The PDK used here is IHP SG13G2 with a modified .lib file: the timing, capacitance and power values were changed, while the .lef, .gds and wire RC files are unchanged. All results below are for the modified .lib, and differ from what the original PDK gives.

### config.mk
export PLATFORM = ihp-sg13g2
export DESIGN_NAME = uart_burst_rx
export DESIGN_NICKNAME = d
export VERILOG_FILES = /design/src/rtl/uart_burst_pkg.sv /design/src/rtl/uart_rx_byte.sv /design/src/rtl/uart_burst_rx.sv
export SDC_FILE = /design/constraint.sdc
export NUM_CORES = 1
export LEC_CHECK = 0
export BUFFER_PORTS_ARGS = -buffer_cell sg13g2_buf_4
export CORE_MARGIN = 20
export CORE_UTILIZATION = 35
export CTS_CLUSTER_DIAMETER = 30
export DETAILED_ROUTE_END_ITERATION = 12
export GPL_ROUTABILITY_DRIVEN = 0
export GPL_TIMING_DRIVEN = 0
export HOLD_SLACK_MARGIN = 0.06
export LIB_FILES = /design/modified/sg13g2_stdcell_typ_1p20V_25C.lib
export PLACE_DENSITY = 0.49
export SKIP_CTS_REPAIR_TIMING = 1
export SLEW_MARGIN = 20
export SYNTH_ARGS = -nofsm -noshare
export SYNTH_HDL_FRONTEND = slang
export SYNTH_SLANG_ARGS = --single-unit
### constraint.sdc
create_clock -name clk -period 9.85 [get_ports clk]
set_input_delay 1.97 -clock clk [delete_from_list [all_inputs] [get_ports clk]]
set_output_delay 1.97 -clock clk [all_outputs]
set_load 0.03 [all_outputs]
### src/rtl/uart_burst_pkg.sv
// Shared constants and FSM encoding for the burst-capable UART cores.
package uart_burst_pkg;

  localparam int DIV_W_DEF      = 9;
  localparam int BYTES_PER_WORD = 4;
  localparam int MIN_DIV        = 3;

  typedef enum logic [1:0] {
    ST_IDLE  = 2'd0,
    ST_START = 2'd1,
    ST_DATA  = 2'd2,
    ST_STOP  = 2'd3
  } rx_state_e;

endpackage

### src/rtl/uart_rx_byte.sv
// 8N1 byte receiver: rxd synchroniser, mid-bit baud counter, FSM and shift register.
module uart_rx_byte
  import uart_burst_pkg::*;
#(
  parameter int DIV_W = DIV_W_DEF
) (
  input  logic             clk,
  input  logic             reset,
  input  logic             rxd,
  input  logic [DIV_W-1:0] divider,
  output logic [7:0]       rx_byte,
  output logic             byte_ok,
  output logic             frame_err,
  output logic             start,
  output logic             active,
  output logic [DIV_W-1:0] div_eff
);

  rx_state_e        state_q, state_d;
  logic             rxd_meta_q, rxd_s_q;
  logic [DIV_W-1:0] cnt_q, cnt_d;
  logic [DIV_W-1:0] div_q, div_d;
  logic [2:0]       bit_q, bit_d;
  logic [7:0]       shift_q, shift_d;
  logic             armed_q, armed_d;
  logic [DIV_W-1:0] div_in;

  assign div_in  = (divider < DIV_W'(MIN_DIV)) ? DIV_W'(MIN_DIV) : divider;
  assign rx_byte = shift_q;
  assign active  = (state_q != ST_IDLE);
  assign div_eff = div_q;

  // Synchroniser and receiver state registers
  always_ff @(posedge clk or posedge reset) begin
    if (reset) begin
      rxd_meta_q <= 1'b1;
      rxd_s_q    <= 1'b1;
      state_q    <= ST_IDLE;
      cnt_q      <= '0;
      div_q      <= DIV_W'(MIN_DIV);
      bit_q      <= 3'd0;
      shift_q    <= 8'd0;
      armed_q    <= 1'b0;
    end else begin
      rxd_meta_q <= rxd;
      rxd_s_q    <= rxd_meta_q;
      state_q    <= state_d;
      cnt_q      <= cnt_d;
      div_q      <= div_d;
      bit_q      <= bit_d;
      shift_q    <= shift_d;
      armed_q    <= armed_d;
    end
  end

  // armed_q blocks a new start until the line has been seen high again
  always_comb begin
    state_d   = state_q;
    cnt_d     = cnt_q;
    div_d     = div_q;
    bit_d     = bit_q;
    shift_d   = shift_q;
    armed_d   = armed_q;
    byte_ok   = 1'b0;
    frame_err = 1'b0;
    start     = 1'b0;
    case (state_q)
      ST_IDLE: begin
        if (rxd_s_q) begin
          armed_d = 1'b1;
        end else if (armed_q) begin
          start   = 1'b1;
          armed_d = 1'b0;
          div_d   = div_in;
          cnt_d   = div_in >> 1;
          state_d = ST_START;
        end else begin
          armed_d = 1'b0;
        end
      end
      ST_START: begin
        if (cnt_q == '0) begin
          if (rxd_s_q) begin
            armed_d = 1'b1;
            state_d = ST_IDLE;
          end else begin
            cnt_d   = div_q;
            bit_d   = 3'd0;
            state_d = ST_DATA;
          end
        end else begin
          cnt_d = cnt_q - 1'b1;
        end
      end
      ST_DATA: begin
        if (cnt_q == '0) begin
          shift_d = {rxd_s_q, shift_q[7:1]};
          cnt_d   = div_q;
          if (bit_q == 3'd7) begin
            state_d = ST_STOP;
          end else begin
            bit_d = bit_q + 3'd1;
          end
        end else begin
          cnt_d = cnt_q - 1'b1;
        end
      end
      ST_STOP: begin
        if (cnt_q == '0) begin
          state_d = ST_IDLE;
          if (rxd_s_q) begin
            byte_ok = 1'b1;
            armed_d = 1'b1;
          end else begin
            frame_err = 1'b1;
            armed_d   = 1'b0;
          end
        end else begin
          cnt_d = cnt_q - 1'b1;
        end
      end
      default: begin
        state_d = ST_IDLE;
      end
    endcase
  end

endmodule

### src/rtl/uart_burst_rx.sv
// Burst-capable UART receiver: byte or little-endian 32-bit word delivery with sticky flags.
module uart_burst_rx
  import uart_burst_pkg::*;
#(
  parameter int DIV_W   = DIV_W_DEF,
  parameter int TO_BITS = 16
) (
  input  logic             clk,
  input  logic             reset,
  input  logic             rxd,
  input  logic [DIV_W-1:0] divider,
  input  logic             mode,
  input  logic             rd,
  output logic [31:0]      q,
  output logic             dv,
  output logic             ovf,
  output logic             ferr,
  output logic             tout,
  output logic             busy
);

  localparam int TO_W = $clog2(TO_BITS + 1);

  logic [7:0]       rx_byte;
  logic             byte_ok, frame_err, start, active;
  logic [DIV_W-1:0] div_eff;

  logic [31:0]      q_q, q_d;
  logic             dv_q, dv_d, ovf_q, ovf_d, ferr_q, ferr_d, tout_q, tout_d;
  logic [1:0]       idx_q, idx_d;
  logic [23:0]      asm_q, asm_d;
  logic             mode_q, mode_d;
  logic [DIV_W-1:0] pre_q, pre_d;
  logic [TO_W-1:0]  to_q, to_d;
  logic             commit;
  logic [31:0]      word;

  uart_rx_byte #(.DIV_W(DIV_W)) u_rx (
    .clk       (clk),
    .reset     (reset),
    .rxd       (rxd),
    .divider   (divider),
    .rx_byte   (rx_byte),
    .byte_ok   (byte_ok),
    .frame_err (frame_err),
    .start     (start),
    .active    (active),
    .div_eff   (div_eff)
  );

  assign q    = q_q;
  assign dv   = dv_q;
  assign ovf  = ovf_q;
  assign ferr = ferr_q;
  assign tout = tout_q;
  assign busy = active | (idx_q != 2'd0);

  // Word, flag and burst-assembly registers
  always_ff @(posedge clk or posedge reset) begin
    if (reset) begin
      q_q    <= 32'd0;
      dv_q   <= 1'b0;
      ovf_q  <= 1'b0;
      ferr_q <= 1'b0;
      tout_q <= 1'b0;
      idx_q  <= 2'd0;
      asm_q  <= 24'd0;
      mode_q <= 1'b0;
      pre_q  <= '0;
      to_q   <= '0;
    end else begin
      q_q    <= q_d;
      dv_q   <= dv_d;
      ovf_q  <= ovf_d;
      ferr_q <= ferr_d;
      tout_q <= tout_d;
      idx_q  <= idx_d;
      asm_q  <= asm_d;
      mode_q <= mode_d;
      pre_q  <= pre_d;
      to_q   <= to_d;
    end
  end

  // New events are applied after the rd clear so a same-cycle event wins
  always_comb begin
    q_d    = q_q;
    dv_d   = dv_q;
    ovf_d  = ovf_q;
    ferr_d = ferr_q;
    tout_d = tout_q;
    idx_d  = idx_q;
    asm_d  = asm_q;
    mode_d = mode_q;
    pre_d  = pre_q;
    to_d   = to_q;
    commit = 1'b0;
    word   = 32'd0;

    if (rd) begin
      dv_d   = 1'b0;
      ovf_d  = 1'b0;
      ferr_d = 1'b0;
      tout_d = 1'b0;
    end else begin
      dv_d = dv_q;
    end

    if (start && (idx_q == 2'd0)) begin
      mode_d = mode;
    end else begin
      mode_d = mode_q;
    end

    if (!active && mode_q && (idx_q != 2'd0)) begin
      if (pre_q == div_eff) begin
        pre_d = '0;
        if (to_q == TO_W'(TO_BITS - 1)) begin
          to_d   = '0;
          idx_d  = 2'd0;
          tout_d = 1'b1;
        end else begin
          to_d = to_q + 1'b1;
        end
      end else begin
        pre_d = pre_q + 1'b1;
      end
    end else begin
      pre_d = '0;
      to_d  = '0;
    end

    if (frame_err) begin
      ferr_d = 1'b1;
      idx_d  = 2'd0;
    end else if (byte_ok) begin
      if (!mode_q) begin
        word   = {24'd0, rx_byte};
        commit = 1'b1;
      end else if (idx_q == 2'(BYTES_PER_WORD - 1)) begin
        word   = {rx_byte, asm_q};
        commit = 1'b1;
        idx_d  = 2'd0;
      end else begin
        case (idx_q)
          2'd0:    asm_d[7:0]   = rx_byte;
          2'd1:    asm_d[15:8]  = rx_byte;
          default: asm_d[23:16] = rx_byte;
        endcase
        idx_d = idx_q + 2'd1;
      end
    end else begin
      commit = 1'b0;
    end

    if (commit) begin
      if (!dv_q || rd) begin
        q_d  = word;
        dv_d = 1'b1;
      end else begin
        ovf_d = 1'b1;
      end
    end else begin
      q_d = q_q;
    end
  end

endmodule

### ihp-sg13g2_excerpts/config.mk
# From ihp-sg13g2/config.mk (excerpt)
# The design's config.mk overrides what is set with ?=.
export DONT_USE_CELLS += \
sg13g2_lgcp_1 \
sg13g2_sighold \
sg13g2_slgcp_1 \
sg13g2_dfrbp_2
export IO_PLACER_V ?= Metal2
export IO_PLACER_H ?= Metal3
export CORE_MARGIN ?= 17.5
export PLACE_DENSITY ?= 0.65
export MIN_ROUTING_LAYER    ?= Metal2
export MAX_ROUTING_LAYER    ?= Metal5
### ihp-sg13g2_excerpts/tech.lef
# From ihp-sg13g2/lef/sg13g2_tech.lef (excerpt)
LAYER Metal1
  TYPE ROUTING ;
  DIRECTION HORIZONTAL ;
  PITCH 0.42 ;
  WIDTH 0.16 ;
END Metal1
LAYER Metal2
  TYPE ROUTING ;
  DIRECTION VERTICAL ;
  PITCH 0.48 ;
  WIDTH 0.20 ;
END Metal2
LAYER Metal3
  TYPE ROUTING ;
  DIRECTION HORIZONTAL ;
  PITCH 0.42 ;
  WIDTH 0.20 ;
END Metal3
LAYER Metal4
  TYPE ROUTING ;
  DIRECTION VERTICAL ;
  PITCH 0.48 ;
  WIDTH 0.20 ;
END Metal4
LAYER Metal5
  TYPE ROUTING ;
  DIRECTION HORIZONTAL ;
  PITCH 0.42 ;
  WIDTH 0.20 ;
END Metal5
# From ihp-sg13g2/lef/sg13g2_stdcell.lef (excerpt)
SITE CoreSite
  CLASS CORE ;
  SIZE 0.48 BY 3.78 ;
END CoreSite
### ihp-sg13g2_excerpts/setRC.tcl
# From ihp-sg13g2/setRC.tcl (excerpt)
# Resistance in kohm and capacitance in pF, per um of wire. Final timing uses extracted values instead.
set_layer_rc -layer Metal2 -resistance 2.53519E-03 -capacitance 1.69121E-04
set_layer_rc -layer Metal3 -resistance 1.54329E-03 -capacitance 1.82832E-04
set_layer_rc -layer Metal4 -resistance 6.31424E-04 -capacitance 1.66454E-04
set_layer_rc -layer Metal5 -resistance 6.84051E-04 -capacitance 8.57431E-05
set_wire_rc -signal -resistance 2.07259E-03 -capacitance 1.73072E-04
set_wire_rc -clock -resistance 2.48603E-03 -capacitance 1.44812E-04
### ihp-sg13g2_excerpts/modified/cells.lib
/* modified .lib (not the original values) */
/* An excerpt, not the whole library; the values are the modified ones that the flow read. Cells:
   for some kinds of gate, the type with the most total area after synthesis (run 1). Some cells of
   the worst setup path after layout (run 1) are included. Delay tables are given for some arcs of
   that path, cut to the rows and columns near its slews and loads. The other tables are samples,
   cut to their first index points. Other cells, attributes and tables are omitted. */
/* /design/modified/sg13g2_stdcell_typ_1p20V_25C.lib (modified) */
library (sg13g2_stdcell_typ_1p20V_25C) {
  delay_model : table_lookup;
  capacitive_load_unit (1,pf);
  leakage_power_unit : "1pW";
  time_unit : "1ns";
  voltage_unit : "1V";
  input_threshold_pct_fall : 50;
  input_threshold_pct_rise : 50;
  nom_voltage : 1.2;
  output_threshold_pct_fall : 50;
  output_threshold_pct_rise : 50;
  slew_lower_threshold_pct_fall : 20;
  slew_lower_threshold_pct_rise : 20;
  slew_upper_threshold_pct_fall : 80;
  slew_upper_threshold_pct_rise : 80;
  power_lut_template (POWER_7x7ds1) {
    variable_1 : input_transition_time;
    variable_2 : total_output_net_capacitance;
  }
  lu_table_template (TIMING_DELAY_7x7ds1) {
    variable_1 : input_net_transition;
    variable_2 : total_output_net_capacitance;
  }
  power_lut_template (passive_POWER_7x1ds1) {
    variable_1 : input_transition_time;
  }
  cell (sg13g2_a21o_1) {
    area : 12.7008;
    cell_leakage_power : 88.6458;
    pin (X) {
      direction : "output";
      function : "((A1*A2)+B1)";
      timing () {
        related_pin : "A1";
        timing_sense : positive_unate;
        timing_type : combinational;
        cell_rise (TIMING_DELAY_7x7ds1) {
          index_1 ("0.0186, 0.0966, 0.174");
          index_2 ("0.001, 0.0234");
          values ( \
            "0.0856148, 0.160548", \
            "0.123642, 0.198707", \
            "0.150591, 0.226846" \
          );
        }
      }
      internal_power () {
        related_pin : "B1";
        rise_power (POWER_7x7ds1) {
          index_1 ("0.0186, 0.0966");
          index_2 ("0.001, 0.0234, 0.039");
          values ( \
            "0.00331625, 0.00353705, 0.00353782", \
            "0.00312733, 0.00331473, 0.00338588" \
          );
        }
      }
    }
    pin (A1) {
      direction : "input";
      capacitance : 0.00285346;
      rise_capacitance : 0.00284548;
      fall_capacitance : 0.00286145;
    }
    pin (A2) {
      direction : "input";
      capacitance : 0.00294771;
      rise_capacitance : 0.00299396;
      fall_capacitance : 0.00290144;
    }
    pin (B1) {
      direction : "input";
      capacitance : 0.00276321;
      rise_capacitance : 0.00283076;
      fall_capacitance : 0.00269568;
    }
  }
  cell (sg13g2_and2_1) {
    area : 9.072;
    cell_leakage_power : 83.9421;
    pin (X) {
      direction : "output";
      function : "(A*B)";
      timing () {
        related_pin : "A";
        timing_sense : positive_unate;
        timing_type : combinational;
        cell_rise (TIMING_DELAY_7x7ds1) {
          index_1 ("0.0186, 0.0966, 0.174");
          index_2 ("0.001, 0.0234");
          values ( \
            "0.0749162, 0.152643", \
            "0.111291, 0.190117", \
            "0.13516, 0.21492" \
          );
        }
      }
    }
    pin (A) {
      direction : "input";
      capacitance : 0.0022883;
      rise_capacitance : 0.00228993;
      fall_capacitance : 0.00228667;
    }
    pin (B) {
      direction : "input";
      capacitance : 0.00228251;
      rise_capacitance : 0.00233055;
      fall_capacitance : 0.00223447;
    }
  }
  cell (sg13g2_buf_1) {
    area : 7.2576;
    pin (X) {
      direction : "output";
      function : "A";
      timing () {
        related_pin : "A";
        timing_sense : positive_unate;
        timing_type : combinational;
        cell_rise (TIMING_DELAY_7x7ds1) {
          index_1 ("0.0186, 0.0966, 0.174, 0.3294, 0.6408");
          index_2 ("0.001, 0.0234, 0.039, 0.0648");
          values ( \
            "0.0665992, 0.154522, 0.212914, 0.309297", \
            "0.111186, 0.199966, 0.258453, 0.354685", \
            "0.139076, 0.228844, 0.28722, 0.383614", \
            "0.178097, 0.271623, 0.329889, 0.425848", \
            "0.230555, 0.333671, 0.391437, 0.487274" \
          );
        }
        cell_fall (TIMING_DELAY_7x7ds1) {
          index_1 ("0.0186, 0.0966, 0.174");
          index_2 ("0.039, 0.0648");
          values ( \
            "0.191317, 0.268225", \
            "0.237294, 0.314264", \
            "0.266019, 0.343194" \
          );
        }
      }
    }
    pin (A) {
      direction : "input";
      capacitance : 0.00221812;
      rise_capacitance : 0.00224688;
      fall_capacitance : 0.00218937;
    }
  }
  cell (sg13g2_buf_2) {
    area : 9.072;
    pin (X) {
      direction : "output";
      function : "A";
      timing () {
        related_pin : "A";
        timing_sense : positive_unate;
        timing_type : combinational;
        cell_fall (TIMING_DELAY_7x7ds1) {
          index_1 ("0.0186, 0.0966, 0.174");
          index_2 ("0.001, 0.0468");
          values ( \
            "0.0818039, 0.164241", \
            "0.13042, 0.2146", \
            "0.162384, 0.249115" \
          );
        }
      }
    }
    pin (A) {
      direction : "input";
      capacitance : 0.00256687;
      rise_capacitance : 0.00260974;
      fall_capacitance : 0.00252401;
    }
  }
  cell (sg13g2_buf_4) {
    area : 14.5152;
    pin (X) {
      direction : "output";
      function : "A";
      timing () {
        related_pin : "A";
        timing_sense : positive_unate;
        timing_type : combinational;
        cell_fall (TIMING_DELAY_7x7ds1) {
          index_1 ("0.0186, 0.0966, 0.174");
          index_2 ("0.001, 0.0936");
          values ( \
            "0.0836758, 0.169706", \
            "0.133792, 0.221174", \
            "0.166863, 0.25704" \
          );
        }
      }
    }
    pin (A) {
      direction : "input";
      capacitance : 0.00362811;
      rise_capacitance : 0.00378202;
      fall_capacitance : 0.00347421;
    }
  }
  cell (sg13g2_buf_8) {
    area : 23.5872;
    cell_leakage_power : 561.079;
    pin (X) {
      direction : "output";
      function : "A";
    }
    pin (A) {
      direction : "input";
      capacitance : 0.00839446;
      rise_capacitance : 0.00853467;
      fall_capacitance : 0.00825427;
    }
  }
  cell (sg13g2_dfrbpq_1) {
    area : 48.9888;
    cell_leakage_power : 260.363;
    pin (Q) {
      direction : "output";
      function : "IQ";
      timing () {
        related_pin : "CLK";
        timing_sense : non_unate;
        timing_type : rising_edge;
        cell_fall (TIMING_DELAY_7x7ds1) {
          index_1 ("0.0186, 0.0966, 0.174");
          index_2 ("0.001, 0.0234");
          values ( \
            "0.205199, 0.278127", \
            "0.255219, 0.328314", \
            "0.288845, 0.361902" \
          );
        }
      }
    }
    pin (CLK) {
      direction : "input";
      capacitance : 0.00360058;
      rise_capacitance : 0.00386016;
      fall_capacitance : 0.00329775;
      internal_power () {
        rise_power (passive_POWER_7x1ds1) {
          index_1 ("0.0186, 0.0966, 0.174");
          values ( \
            "0.00850604, 0.00820859, 0.00822891" \
          );
        }
      }
    }
    pin (D) {
      direction : "input";
      capacitance : 0.00184551;
      rise_capacitance : 0.00183239;
      fall_capacitance : 0.00185864;
    }
    pin (RESET_B) {
      direction : "input";
      capacitance : 0.00661266;
      rise_capacitance : 0.00662557;
      fall_capacitance : 0.00660189;
    }
    ff (IQ,IQN) {
      clear : "RESET_B'";
      clocked_on : "CLK";
      next_state : "D";
    }
  }
  cell (sg13g2_inv_1) {
    area : 5.4432;
    cell_leakage_power : 42.8422;
    pin (Y) {
      direction : "output";
      function : "!(A)";
      timing () {
        related_pin : "A";
        timing_sense : negative_unate;
        timing_type : combinational;
        cell_rise (TIMING_DELAY_7x7ds1) {
          index_1 ("0.0186, 0.0966");
          index_2 ("0.001, 0.0234");
          values ( \
            "0.0185082, 0.0764072", \
            "0.0358501, 0.114641" \
          );
        }
      }
    }
    pin (A) {
      direction : "input";
      capacitance : 0.00381371;
      rise_capacitance : 0.00388254;
      fall_capacitance : 0.00374489;
    }
  }
  cell (sg13g2_mux2_1) {
    area : 18.144;
    cell_leakage_power : 177.364;
    pin (X) {
      direction : "output";
      function : "(!S*A0)+(S*A1)";
      timing () {
        related_pin : "A0";
        timing_sense : positive_unate;
        timing_type : combinational;
        cell_rise (TIMING_DELAY_7x7ds1) {
          index_1 ("0.0186, 0.0966");
          index_2 ("0.001, 0.0234");
          values ( \
            "0.0785401, 0.148746", \
            "0.113845, 0.184382" \
          );
        }
      }
      internal_power () {
        related_pin : "S";
        rise_power (POWER_7x7ds1) {
          index_1 ("0.0186, 0.0966, 0.174");
          index_2 ("0.001, 0.0234, 0.039");
          values ( \
            "0.00671681, 0.00699845, 0.0070188", \
            "0.00664922, 0.00691658, 0.0069598", \
            "0.00662613, 0.0068411, 0.00688668" \
          );
        }
      }
    }
    pin (A0) {
      direction : "input";
      capacitance : 0.00294738;
      rise_capacitance : 0.00299239;
      fall_capacitance : 0.00290236;
    }
    pin (A1) {
      direction : "input";
      capacitance : 0.00305769;
      rise_capacitance : 0.00310251;
      fall_capacitance : 0.00301286;
    }
    pin (S) {
      direction : "input";
      capacitance : 0.00535333;
      rise_capacitance : 0.00540239;
      fall_capacitance : 0.00530427;
    }
  }
  cell (sg13g2_nand2_1) {
    area : 7.2576;
    cell_leakage_power : 48.7474;
    pin (Y) {
      direction : "output";
      function : "!(A*B)";
      timing () {
        related_pin : "A";
        timing_sense : negative_unate;
        timing_type : combinational;
        cell_fall (TIMING_DELAY_7x7ds1) {
          index_1 ("0.174, 0.3294, 0.6408");
          index_2 ("0.001, 0.0234");
          values ( \
            "0.0519604, 0.158946", \
            "0.0658339, 0.203152", \
            "0.085508, 0.268383" \
          );
        }
      }
    }
    pin (A) {
      direction : "input";
      capacitance : 0.00300137;
      rise_capacitance : 0.00304475;
      fall_capacitance : 0.00295799;
    }
    pin (B) {
      direction : "input";
      capacitance : 0.00309724;
      rise_capacitance : 0.00321987;
      fall_capacitance : 0.00297461;
    }
  }
  cell (sg13g2_nor2_1) {
    area : 7.2576;
    cell_leakage_power : 93.7036;
    pin (Y) {
      direction : "output";
      function : "!(A+B)";
    }
    pin (A) {
      direction : "input";
      capacitance : 0.00322312;
      rise_capacitance : 0.00319291;
      fall_capacitance : 0.00325333;
    }
    pin (B) {
      direction : "input";
      capacitance : 0.0030942;
      rise_capacitance : 0.00317234;
      fall_capacitance : 0.00301606;
    }
  }
  cell (sg13g2_nor2_2) {
    area : 10.8864;
    pin (Y) {
      direction : "output";
      function : "!(A+B)";
      timing () {
        related_pin : "A";
        timing_sense : negative_unate;
        timing_type : combinational;
        cell_rise (TIMING_DELAY_7x7ds1) {
          index_1 ("0.0966, 0.174, 0.3294");
          index_2 ("0.0234, 0.039");
          values ( \
            "0.169754, 0.226983", \
            "0.199305, 0.259873", \
            "0.246119, 0.315782" \
          );
        }
      }
    }
    pin (A) {
      direction : "input";
      capacitance : 0.00615152;
      rise_capacitance : 0.00610306;
      fall_capacitance : 0.00619998;
    }
    pin (B) {
      direction : "input";
      capacitance : 0.00594058;
      rise_capacitance : 0.00609619;
      fall_capacitance : 0.00578496;
    }
  }
  cell (sg13g2_o21ai_1) {
    area : 9.072;
    cell_leakage_power : 67.1192;
    pin (Y) {
      direction : "output";
      function : "!((A1+A2)*B1)";
      timing () {
        related_pin : "A1";
        timing_sense : negative_unate;
        timing_type : combinational;
        cell_rise (TIMING_DELAY_7x7ds1) {
          index_1 ("0.0186, 0.0966, 0.174");
          index_2 ("0.001, 0.0234, 0.039");
          values ( \
            "0.0895676, 0.29966, 0.443519", \
            "0.127767, 0.343083, 0.48732", \
            "0.152605, 0.380245, 0.525011" \
          );
        }
      }
    }
    pin (A1) {
      direction : "input";
      capacitance : 0.00310183;
      rise_capacitance : 0.00318705;
      fall_capacitance : 0.00301661;
    }
    pin (A2) {
      direction : "input";
      capacitance : 0.00307335;
      rise_capacitance : 0.00324534;
      fall_capacitance : 0.00290137;
    }
    pin (B1) {
      direction : "input";
      capacitance : 0.00295286;
      rise_capacitance : 0.00303565;
      fall_capacitance : 0.00287007;
    }
  }
  cell (sg13g2_or4_1) {
    area : 14.5152;
    cell_leakage_power : 96.805;
    pin (X) {
      direction : "output";
      function : "(A+B+C+D)";
      timing () {
        related_pin : "A";
        timing_sense : positive_unate;
        timing_type : combinational;
        cell_rise (TIMING_DELAY_7x7ds1) {
          index_1 ("0.0186, 0.0966");
          index_2 ("0.001, 0.0234, 0.039");
          values ( \
            "0.0641725, 0.130331, 0.172307", \
            "0.105098, 0.171112, 0.213102" \
          );
        }
      }
    }
    pin (A) {
      direction : "input";
      capacitance : 0.002769;
      rise_capacitance : 0.00278309;
      fall_capacitance : 0.00275491;
    }
    pin (B) {
      direction : "input";
      capacitance : 0.00267195;
      rise_capacitance : 0.00270951;
      fall_capacitance : 0.0026344;
    }
    pin (C) {
      direction : "input";
      capacitance : 0.0026369;
      rise_capacitance : 0.00269145;
      fall_capacitance : 0.00258236;
    }
    pin (D) {
      direction : "input";
      capacitance : 0.00254905;
      rise_capacitance : 0.00266063;
      fall_capacitance : 0.00243747;
    }
  }
  cell (sg13g2_xor2_1) {
    area : 14.5152;
    cell_leakage_power : 118.283;
    pin (X) {
      direction : "output";
      function : "(A^B)";
      timing () {
        related_pin : "A";
        timing_sense : non_unate;
        timing_type : combinational;
        cell_rise (TIMING_DELAY_7x7ds1) {
          index_1 ("0.0186, 0.0966, 0.174");
          index_2 ("0.001, 0.0234");
          values ( \
            "0.0616625, 0.2002", \
            "0.0917066, 0.234955", \
            "0.110093, 0.264212" \
          );
        }
      }
    }
    pin (A) {
      direction : "input";
      capacitance : 0.00499838;
      rise_capacitance : 0.00505788;
      fall_capacitance : 0.00493889;
    }
    pin (B) {
      direction : "input";
      capacitance : 0.00446798;
      rise_capacitance : 0.00453859;
      fall_capacitance : 0.00439737;
    }
  }
}
(results with the modified .lib)
=== Cells and area after synthesis (run 1), for the excerpt's cell types ===
{| class="wikitable"
|+ Instances and area
! cell !! count !! total area (um^2)
|-
| dfrbpq_1 || 111 || 5437.8
|-
| mux2_1 || 44 || 798.3
|-
| a21o_1 || 29 || 368.3
|-
| o21ai_1 || 34 || 308.4
|-
| and2_1 || 30 || 272.2
|-
| nand2_1 || 35 || 254.0
|-
| buf_8 || 9 || 212.3
|-
| nor2_1 || 28 || 203.2
|-
| xor2_1 || 14 || 203.2
|-
| buf_1 || 16 || 116.1
|-
| buf_2 || 10 || 90.7
|-
| inv_1 || 15 || 81.6
|-
| buf_4 || 3 || 43.5
|-
| or4_1 || 3 || 43.5
|-
| nor2_2 || 1 || 10.9
|-
| types not in the excerpt (17) || 113 || 1325.9
|-
| total || 495 || 9770.1
|}

=== Slew, load and delay along the final worst setup path (run 1) ===
Loads are pin plus wire capacitance. Wire resistance can move a delay away from a plain table lookup.

* Path kind: register to output
* Launch clock arrival: 0.4082 ns

{| class="wikitable"
|+ Arc by arc
! cell !! arc !! edges !! input wire delay (ns) !! input transition (ns) !! fanout !! load capacitance (pF) !! arc delay (ns) !! arrival at the output (ns)
|-
| dfrbpq_1 || CLK -> Q || rise -> fall || 0.0000 || 0.0457 || 1 || 0.0039 || 0.2319 || 0.6401
|-
| buf_4 || A -> X || fall -> fall || 0.0000 || 0.0294 || 8 || 0.0347 || 0.1217 || 0.7618
|-
| buf_2 || A -> X || fall -> fall || 0.0006 || 0.0538 || 3 || 0.0136 || 0.1266 || 0.8891
|-
| buf_1 || A -> X || fall -> fall || 0.0001 || 0.0453 || 8 || 0.0407 || 0.2116 || 1.1008
|-
| nor2_2 || A -> Y || fall -> rise || 0.0009 || 0.1753 || 6 || 0.0270 || 0.2133 || 1.3150
|-
| buf_1 || A -> X || rise -> rise || 0.0005 || 0.1770 || 3 || 0.0134 || 0.1893 || 1.5048
|-
| buf_1 || A -> X || rise -> rise || 0.0001 || 0.0880 || 8 || 0.0357 || 0.2409 || 1.7459
|-
| nand2_1 || A -> Y || rise -> fall || 0.0005 || 0.2026 || 1 || 0.0074 || 0.0866 || 1.8330
|-
| buf_4 || A -> X || fall -> fall || 0.0001 || 0.0645 || 1 || 0.0328 || 0.1427 || 1.9757
|}

* Data arrival time: 1.9763 ns
* Data required time: 7.8800 ns
* Path slack: 5.9037 ns

(results with the modified .lib)
==> impl_metrics.csv, run 1 <==
group,metric,value,unit
outcome,outcome,"complete, but fails checks",
outcome,failed_checks,"fanout limit",
worst_setup_path,end_kind,"output pin",
detailed_routing,avgRoutedWirePerCell,30.7,um
placement,placement.io_buffers,50,
cells_and_area,area_of_the_multi_input_gates,3650,um2
worst_setup_path,rr_endpoint,"q[31]",
cells_and_area,final_layout_size_suffix_gt1_share,16.5,%
detailed_routing,routed_via_density,6.40,
sta,grt_setup_unrepaired,"false",
sta,finalHoldWorstSlack,271,ps
sta,hold_viol_final,0,
yosys,synth_area,9770,um2
sta,final-max-slew-violation-count,0,
cts,cts_root_buffer,"buf_8",
global_routing,grt_max_degree,17,
cells_and_area,flow.area_growth_from_synthesis,17.8,%
floorplanning,core_area,27100,um2
yosys,count_of_mapped_cells_out_of_synthesis,495,
yosys,avgSynthCellArea,19.7,um2
sta,fmax,0.253,GHz
worst_setup_path,ff2ff_path_depth,9,
floorplanning,initial_utilization,36.1,%
cts,cts_buffers,17,
detailed_routing,via_count,3834,
worst_setup_path,worstPathArrival,1980,ps
min_path,holdCritPathClass,"reg2reg",
global_routing,antenna_found_initial,0,
sta,setup_ws,5900,ps
worst_setup_path,crit_required,7880,ps
cts,clock_insertion_delay_at_the_later_pin_of_the_skew_report,420,ps
worst_setup_path,r2r_setup_slack,7820,ps
cells_and_area,layout_common_cells,"dfrbpq_1 (111), buf_4 (53), buf_1 (52), mux2_1 (44), nand2_1 (35)",
cells_and_area,n_fill_cell,1622,
cts,htree_num_levels,4,
cells_and_area,diodes_inserted,0,
cts,cts_num_sinks,111,
yosys,yosys_synthesis_warning_count,1,
cells_and_area,layout_commonest_cell,"dfrbpq_1",
sta,timing.slew.headroom,75.1,%
detailed_routing,detailedRoute.firstPassIterationCount,4,
floorplanning,die_height,207,um
cells_and_area,fin_util,42.5,%
sta,timing_worst_slew_pin_value,626,ps
worst_setup_path,r2r-start,"u_rx.cnt_q[5]",
global_routing,groute.usage.overall,5.98,%
sta,finalCriticalPeriod,3950,ps
detailed_routing,route.final.wire_length,18400,um
yosys,syn_nets,509,
sta,pins_over_their_fanout_limit,1,
cts,clock_tree.buffer_depth,2,
flow_run,maxCapViolations,0,
cts,cts_tree,"done",
worst_setup_path,endpoint,"busy",
detailed_routing,route.antenna.remaining_nets,0,
floorplanning,rows,43,
placement,pre_cts_slack,5980,ps
floorplanning,die_x,207,um
pwr,peakVddDrop,1.01,mV
floorplanning,tapcell.inserted,0,
floorplanning,die_outline_area,42900,um2
sta,clock_skew,14.9,ps
yosys,library_cells_used_by_synthesis,32,
worst_setup_path,worstSetupPathType,"reg2out",
cts,clk_pin_slew,50,ps
pwr,leakagePower,0.839,uW
global_routing,first_global_vias,4137,
global_routing,grt_remaining_overflow,0,
cells_and_area,layout.area.seq,5440,um2
worst_setup_path,critPathMaxFanout,8,
yosys,ys.flop_type,"dfrbpq_1",
detailed_routing,drt-initial-drc-count,184,
cells_and_area,final_net_count,614,
yosys,synth.ff_latch_count,111,
placement,detailedPlacementHpwl,13800,um
global_routing,grt_first_pass_wirelength,28700,um
sta,setup_tns,0,ps
sta,portion_of_the_clock_cycle_consumed_by_the_worst_path_in_the_final_layout,40.1,%
floorplanning,ioPinCount,51,
detailed_routing,remaining_drc_errors,0,
pwr,p_per_area,94.3,nW/um2
sta,setup_viol,0,
worst_setup_path,worst_setup_path_startpoint,"u_rx.state_q[0]",
yosys,synth_sequential_area_ratio,55.7,%
worst_setup_path,worst_setup_path_start_kind,"flip-flop",
worst min-delay path by stage:
stage | startpoint | to | cells past startpoint | slack, ps
floorplan | u_rx.rxd_meta_q | u_rx.rxd_s_q | 0 | 250
global placement | u_rx.rxd_meta_q | u_rx.rxd_s_q | 0 | 250
detailed placement | u_rx.rxd_meta_q | u_rx.rxd_s_q | 0 | 260
CTS | u_rx.rxd_meta_q | u_rx.rxd_s_q | 0 | 270
global route | u_rx.rxd_meta_q | u_rx.rxd_s_q | 0 | 280
finish | u_rx.rxd_meta_q | u_rx.rxd_s_q | 0 | 270
synthesized netlist by cell type, types with 4 or more instances:
| cell | instances | area [um2] |
|---|---|---|
| a21o_1 | 29 | 368 |
| a21oi_1 | 16 | 145 |
| a221oi_1 | 4 | 58.1 |
| a22oi_1 | 11 | 119 |
| and2_1 | 30 | 272 |
| buf_1 | 16 | 116 |
| buf_2 | 10 | 90.7 |
| buf_8 | 9 | 212 |
| dfrbpq_1 | 111 | 5440 |
| inv_1 | 15 | 81.6 |
| mux2_1 | 44 | 798 |
| nand2_1 | 35 | 254 |
| nand2b_1 | 10 | 90.7 |
| nand3_1 | 11 | 99.8 |
| nand4_1 | 11 | 120 |
| nor2_1 | 28 | 203 |
| nor2b_1 | 8 | 72.6 |
| nor3_1 | 9 | 81.6 |
| nor4_1 | 9 | 98.0 |
| nor4_2 | 4 | 87.1 |
| o21ai_1 | 34 | 308 |
| or2_1 | 4 | 36.3 |
| xnor2_1 | 5 | 72.6 |
| xor2_1 | 14 | 203 |
power by group:
group	internal, uW	total (uW)	switching (uW)
clock	195	338	142
combinational	74.2	199	125
sequential	520	549	29.0
total	789	1090	296
logic make-up (layout without fill, tap and decap cells):
family	after synthesis	after routing	synth area share (%)
xor+xnor	19	19	2.82
mux	44	44	8.17
simple gates	171	171	16.2
flops	111	111	55.7
buf+inv	56	160	6.96
compound gates	94	94	10.2
through the flow:
step                instances  area, um2  total power, uW
global route              599      11500             1140
finish                    599      11500             1090
floorplan                 495       9770              697
detailed placement        581      10800              754
CTS                       599      11500             1100
global placement          545      10500              750
worst max-delay path: stages (launching register included):
cell and delay [ps]:
dfrbpq_1 230, buf_4 120, buf_2 130, buf_1 210, nor2_2 210, buf_1 190, buf_1 240, nand2_1 90
buf_4 140
sequential cells by signal (all words and copies together), names as in the netlist, 2 cells and up:
| signal | count |
|---|---|
| asm_q | 24 |
| u_rx.bit_q | 3 |
| idx_q | 2 |
| u_rx.cnt_q | 9 |
| u_rx.div_eff | 9 |
| pre_q | 9 |
| u_rx.rx_byte | 8 |
| u_rx.state_q | 2 |
| to_q | 5 |
| q | 32 |
metal layers:
| layer | wire length [um] | part of all wire, % | vias up | GRT usage [%] |
|---|---|---|---|---|
| Metal5 | 0 | 0 | - | 0 |
| Metal2 | 10000 | 54 | 1792 | 15.0 |
| Metal3 | 8170 | 44 | 39 | 9.55 |
| Metal4 | 214 | 1.2 | 0 | 0 |
| Metal1 | - | - | 2003 | - |
cell type report:
type / instances / share of cell area, %
inverter: 15 / 0.709
sequential: 111 / 47.2
multi-input combinational: 328 / 31.7
clock inverter: 1 / 0.0473
clock buffer: 17 / 6.51
timing repair buffer: 86 / 8.57
buffer: 41 / 5.20
No activity file was read; power rests on OpenSTA's default activity.
==> run 2, diff against run 1 <==
Settings changed: PLACE_DENSITY 0.49 to 0.51.
Clock period 9.85 ns to 3.5 ns, I/O delays scaled along.
(results with the modified .lib)
==> run 2 against run 1 <==
Compared with the run above: critical path depth unchanged; largest cell class unchanged; sequential cell count unchanged; highest routed layer unchanged; the run still ends with fanout limit unresolved; clock power rose to 2.8 times the previous value.
==> impl_metrics.csv, run 2 (synthesized netlist as in run 1, its figures left out) <==
group,metric,value,unit
pwr,clock_power_share,31.0,%
cts,clock_tree.buffer_depth,2,
cells_and_area,final_layout_size_suffix_gt1_share,16.6,%
cts,cts_buffers,17,
floorplanning,tapcell.inserted,0,
detailed_routing,route.antenna.remaining_nets,0,
global_routing,antenna_found_initial,0,
cells_and_area,diodes_inserted,0,
detailed_routing,route.final.wire_length,18300,um
cells_and_area,layout_common_cells,"dfrbpq_1 (111), buf_4 (53), buf_1 (51), mux2_1 (44), nand2_1 (35)",
worst_setup_path,worstSetupPathType,"reg2out",
floorplanning,core_area,27100,um2
sta,timing.slew.headroom,77.8,%
cells_and_area,layout_commonest_cell,"dfrbpq_1",
placement,detailedPlacementHpwl,13700,um
global_routing,groute.usage.overall,5.93,%
global_routing,grt_remaining_overflow,0,
cells_and_area,flow.area_growth_from_synthesis,17.8,%
pwr,internal-power,2220,uW
sta,timing_worst_slew_pin_value,555,ps
cells_and_area,final_net_count,613,
flow_run,maxCapViolations,0,
min_path,holdCritPathClass,"reg2reg",
pwr,peakVddDrop,5.70,mV
detailed_routing,routed_via_density,6.51,
sta,finalHoldWorstSlack,269,ps
floorplanning,die_outline_area,42900,um2
detailed_routing,drt-initial-drc-count,151,
pwr,leakagePower,0.838,uW
cts,cts_root_buffer,"buf_8",
floorplanning,die_height,207,um
detailed_routing,remaining_drc_errors,0,
sta,pins_over_their_fanout_limit,1,
worst_setup_path,worstPathArrival,2010,ps
sta,setup_viol,0,
cells_and_area,max_reg_flops,32,
outcome,failed_checks,"fanout limit",
pwr,swShare,27.3,%
pwr,p_switching,834,uW
global_routing,first_global_vias,4129,
placement,placement.io_buffers,50,
sta,setup_tns,0,ps
worst_setup_path,crit_required,2800,ps
cts,clk_pin_slew,50,ps
worst_setup_path,critPathMaxFanout,8,
sta,hold_viol_final,0,
cts,clock_insertion_delay_at_the_later_pin_of_the_skew_report,430,ps
cts,htree_num_levels,4,
floorplanning,ioPinCount,51,
pwr,share_seq_of_total_power,50.4,%
worst_setup_path,end_kind,"output pin",
detailed_routing,detailedRoute.firstPassIterationCount,4,
global_routing,grt_first_pass_wirelength,28400,um
cts,cts_tree,"done",
sta,final-max-slew-violation-count,0,
floorplanning,die_x,207,um
pwr,p_per_area,266,nW/um2
cts,cts_num_sinks,111,
sta,fmax,0.369,GHz
sta,grt_setup_unrepaired,"false",
floorplanning,initial_utilization,36.1,%
global_routing,grt_max_degree,17,
sta,portion_of_the_clock_cycle_consumed_by_the_worst_path_in_the_final_layout,77.4,%
pwr,combinationalPowerShare,18.5,%
detailed_routing,avgRoutedWirePerCell,30.6,um
detailed_routing,via_count,3893,
outcome,outcome,"complete, but fails checks",
sta,finalCriticalPeriod,2710,ps
sta,clock_skew,32.6,ps
worst_setup_path,worst_setup_path_start_kind,"flip-flop",
floorplanning,rows,43,
-- run 2: changes by cell type in the layout (fill, tap and decap cells not counted) --
cell,change
buf_1,-1
-- run 2: power groups by stage --
| stage | combinational [uW] | sequential [uW] | clock, uW |
|---|---|---|---|
| after CTS | 566 | 1540 | 967 |
| after global placement | 537 | 1570 | 0 |
| final | 567 | 1540 | 948 |
| after detailed placement | 562 | 1560 | 0 |
| after global routing | 630 | 1550 | 1020 |
| after floorplan | 419 | 1540 | 0 |
-- run 2: layout make-up --
type | count | area (um2)
Timing Repair Buffer | 85 | 980
Multi-Input combinational cell | 328 | 3650
Buffer | 41 | 599
Sequential cell | 111 | 5440
Inverter | 15 | 81.6
Fill cell | 1621 | 15600
Clock inverter | 1 | 5.44
Clock buffer | 17 | 749
-- run 2: routing by layer --
layer | global-route usage (%) | wire (um) | vias to the layer above
Metal1 | - | - | 2012
Metal2 | 14.6 | 9660 | 1825
Metal3 | 9.63 | 8280 | 56
Metal4 | 0 | 342 | 0
Metal5 | 0 | 0 | -
-- run 2: path summary, 6_finish.rpt --
check	slack (ps)	endpoint	cells after the start	startpoint
hold / removal	270	u_rx.rxd_s_q	0	u_rx.rxd_meta_q
min in group asynchronous	1170	q[17]	4	reset
setup / recovery	790	busy	8	u_rx.state_q[0]
hold reg to reg	270	u_rx.rxd_s_q	0	u_rx.rxd_meta_q
setup reg to reg	1490	q[31]	9	u_rx.cnt_q[5]
max in group asynchronous	1290	asm_q[6]	6	reset
-- run 2: per-stage QoR --
step | cell area, um2 | util (%) | worst slack [ps] | power (uW) | std cells
3_3_place_gp | 10500 | 38.8 | -661 | 2110 | 545
5_1_grt | 11500 | 42.5 | 670 | 3200 | 598
3_5_place_dp | 10800 | 39.7 | 768 | 2130 | 580
4_1_cts | 11500 | 42.5 | 773 | 3080 | 598
2_1_floorplan | 9770 | - | 179 | 1960 | 495
6_report | 11500 | 42.5 | 789 | 3060 | 598
-- run 2: worst max-delay path, cell delays in order (launching register included) --
cell and delay, ps:
dfrbpq_1 230, buf_4 120, buf_2 130, buf_1 240, nor2_2 230, buf_1 190
buf_1 250, nand2_1 80, buf_4 140
==> run 3, diff against run 2 <==
Clock period 3.5 ns to 2.2 ns, I/O delays scaled along.
(results with the modified .lib)
==> run 3 against run 2 <==
Compared with the run above: the flow still finishes with violations (fanout limit); global-route usage down 0.14 points; highest routed layer unchanged; clock power is 59% higher; critical path depth decreased by 1; non-clock buffer count is 3 higher; combinational power is 61% higher; total power up 60%; sequential cell count unchanged.
==> impl_metrics.csv, run 3 (synthesized netlist as in run 1, its figures left out) <==
group,metric,value,unit
cells_and_area,n_fill_cell,1614,
detailed_routing,avgRoutedWirePerCell,30.2,um
cts,clock_insertion_delay_at_the_later_pin_of_the_skew_report,430,ps
placement,placement.io_buffers,50,
flow_run,maxCapViolations,0,
detailed_routing,route.final.wire_length,18100,um
cells_and_area,diodes_inserted,0,
sta,pins_over_their_fanout_limit,1,
cts,htree_num_levels,4,
detailed_routing,drt-initial-drc-count,226,
worst_setup_path,timing.critical_path.slowest_stage_cell,"buf_4",
cells_and_area,layout_common_cells,"dfrbpq_1 (111), buf_4 (54), buf_1 (52), mux2_1 (44), nand2_1 (35)",
worst_setup_path,delay_contributed_by_the_slowest_stage_of_the_critical_path,240,ps
worst_setup_path,end_kind,"output pin",
worst_setup_path,worstSetupPathType,"reg2out",
placement,placed_area,10800,um2
sta,timing.slew.headroom,78.2,%
global_routing,grt_max_degree,17,
worst_setup_path,critPathMaxFanout,8,
global_routing,grt_first_pass_wirelength,27900,um
worst_setup_path,crit_required,1760,ps
min_path,holdCritPathClass,"in2reg",
worst_setup_path,worst_setup_path_start_kind,"flip-flop",
detailed_routing,routed_via_density,6.47,
global_routing,grt_remaining_overflow,0,
cells_and_area,post-route-cell-area,11500,um2
worst_setup_path,cp_cell_sequence,"buf_4 > buf_2 > buf_2 > nor2_2 > buf_4 > nand2_1 > buf_4",
cts,cts_num_sinks,111,
cts,clock_tree.buffer_depth,2,
detailed_routing,metal3_wirelength,8270,um
sta,setup_viol,0,
floorplanning,die_outline_area,42900,um2
detailed_routing,metal2Wirelength,9570,um
sta,timing_worst_slew_pin_value,546,ps
sta,portion_of_the_clock_cycle_consumed_by_the_worst_path_in_the_final_layout,97.1,%
placement,detailedPlacementHpwl,13500,um
placement,pre_cts_slack,-62.2,ps
sta,final-max-slew-violation-count,0,
floorplanning,ioPinCount,51,
floorplanning,core_area,27100,um2
global_routing,groute.usage.overall,5.78,%
cells_and_area,max_reg_flops,32,
cells_and_area,fin_util,42.6,%
detailed_routing,detailedRoute.firstPassIterationCount,4,
floorplanning,initial_utilization,36.1,%
sta,finalCriticalPeriod,2140,ps
outcome,outcome,"complete, but fails checks",
detailed_routing,route.antenna.remaining_nets,0,
cts,cts_buffers,17,
floorplanning,rows,43,
pwr,total_power,4880,uW
sta,clock_skew,27.2,ps
cells_and_area,layout_commonest_cell,"dfrbpq_1",
global_routing,first_global_vias,4109,
floorplanning,die_x,207,um
outcome,failed_checks,"fanout limit",
cells_and_area,final_net_count,616,
floorplanning,die_height,207,um
pwr,p_per_area,423,nW/um2
detailed_routing,via_count,3887,
sta,fmax,0.468,GHz
floorplanning,tapcell.inserted,0,
global_routing,antenna_found_initial,0,
cells_and_area,flow.area_growth_from_synthesis,18.1,%
worst_setup_path,cp_common_cell,"buf_4",
sta,hold_viol_final,0,
sta,setup_ws,64.2,ps
detailed_routing,metal4_wl,304,um
cts,cts_tree,"done",
worst_setup_path,worstPathArrival,1700,ps
pwr,peakVddDrop,8.78,mV
pwr,leakagePower,0.839,uW
cells_and_area,final_layout_size_suffix_gt1_share,17.0,%
cts,clk_pin_slew,50,ps
cts,cts_root_buffer,"buf_8",
detailed_routing,remaining_drc_errors,0,
==> run 3: cell types whose count changed in the layout (fill, tap and decap cells not counted), sizes merged <==
| cell | previous run | this run |
|---|---|---|
| buf | 143 | 146 |
==> run 3: where the power goes <==
group / internal (uW) / switching, uW
sequential: 2330 / 129
combinational: 341 / 573
clock: 874 / 632
total: 3540 / 1330
==> run 3: layout make-up <==
cell class                 instances  area (um2)  share of cell area [%]
buffer                            40         591                    5.13
clock buffer                      17         749                    6.49
clock inverter                     1        5.44                  0.0472
inverter                          15        83.5                   0.723
multi-input combinational        328        3650                    31.7
sequential                       111        5440                    47.1
timing repair buffer              89        1020                    8.82
==> run 3: critical path: cells and delay by family (launching register included) <==
family / cells / cell delay (ps)
DFF: 1 / 230
and+or+nand+nor: 2 / 250
buffers and inverters: 5 / 810
==> run 3: layer usage <==
layer	part of all wire [%]	GRT usage, %
Metal4	1.7	0
Metal2	53	14.1
Metal5	0	0
Metal3	46	9.48
==> run 3: final timing paths <==
| path | from | to | slack (ps) | depth (start not counted) |
|---|---|---|---|---|
| max in group asynchronous | reset | asm_q[1] | 420 | 6 |
| setup reg to reg | u_rx.state_q[1] | u_rx.cnt_q[6] | 180 | 9 |
| hold / removal | rxd | u_rx.rxd_meta_q | 180 | 2 |
| setup / recovery | u_rx.state_q[0] | busy | 60 | 7 |
| hold reg to reg | u_rx.rxd_meta_q | u_rx.rxd_s_q | 270 | 0 |
| min in group asynchronous | reset | q[28] | 750 | 4 |
==> run 3: through the flow <==
step,setup TNS [ps],hold slack (ps),instances
4_1_cts,-277,161,599
3_3_place_gp,-21980,256,545
6_report,0,181,601
5_1_grt,-13.7,131,601
3_5_place_dp,-860,259,581
2_1_floorplan,0,248,495
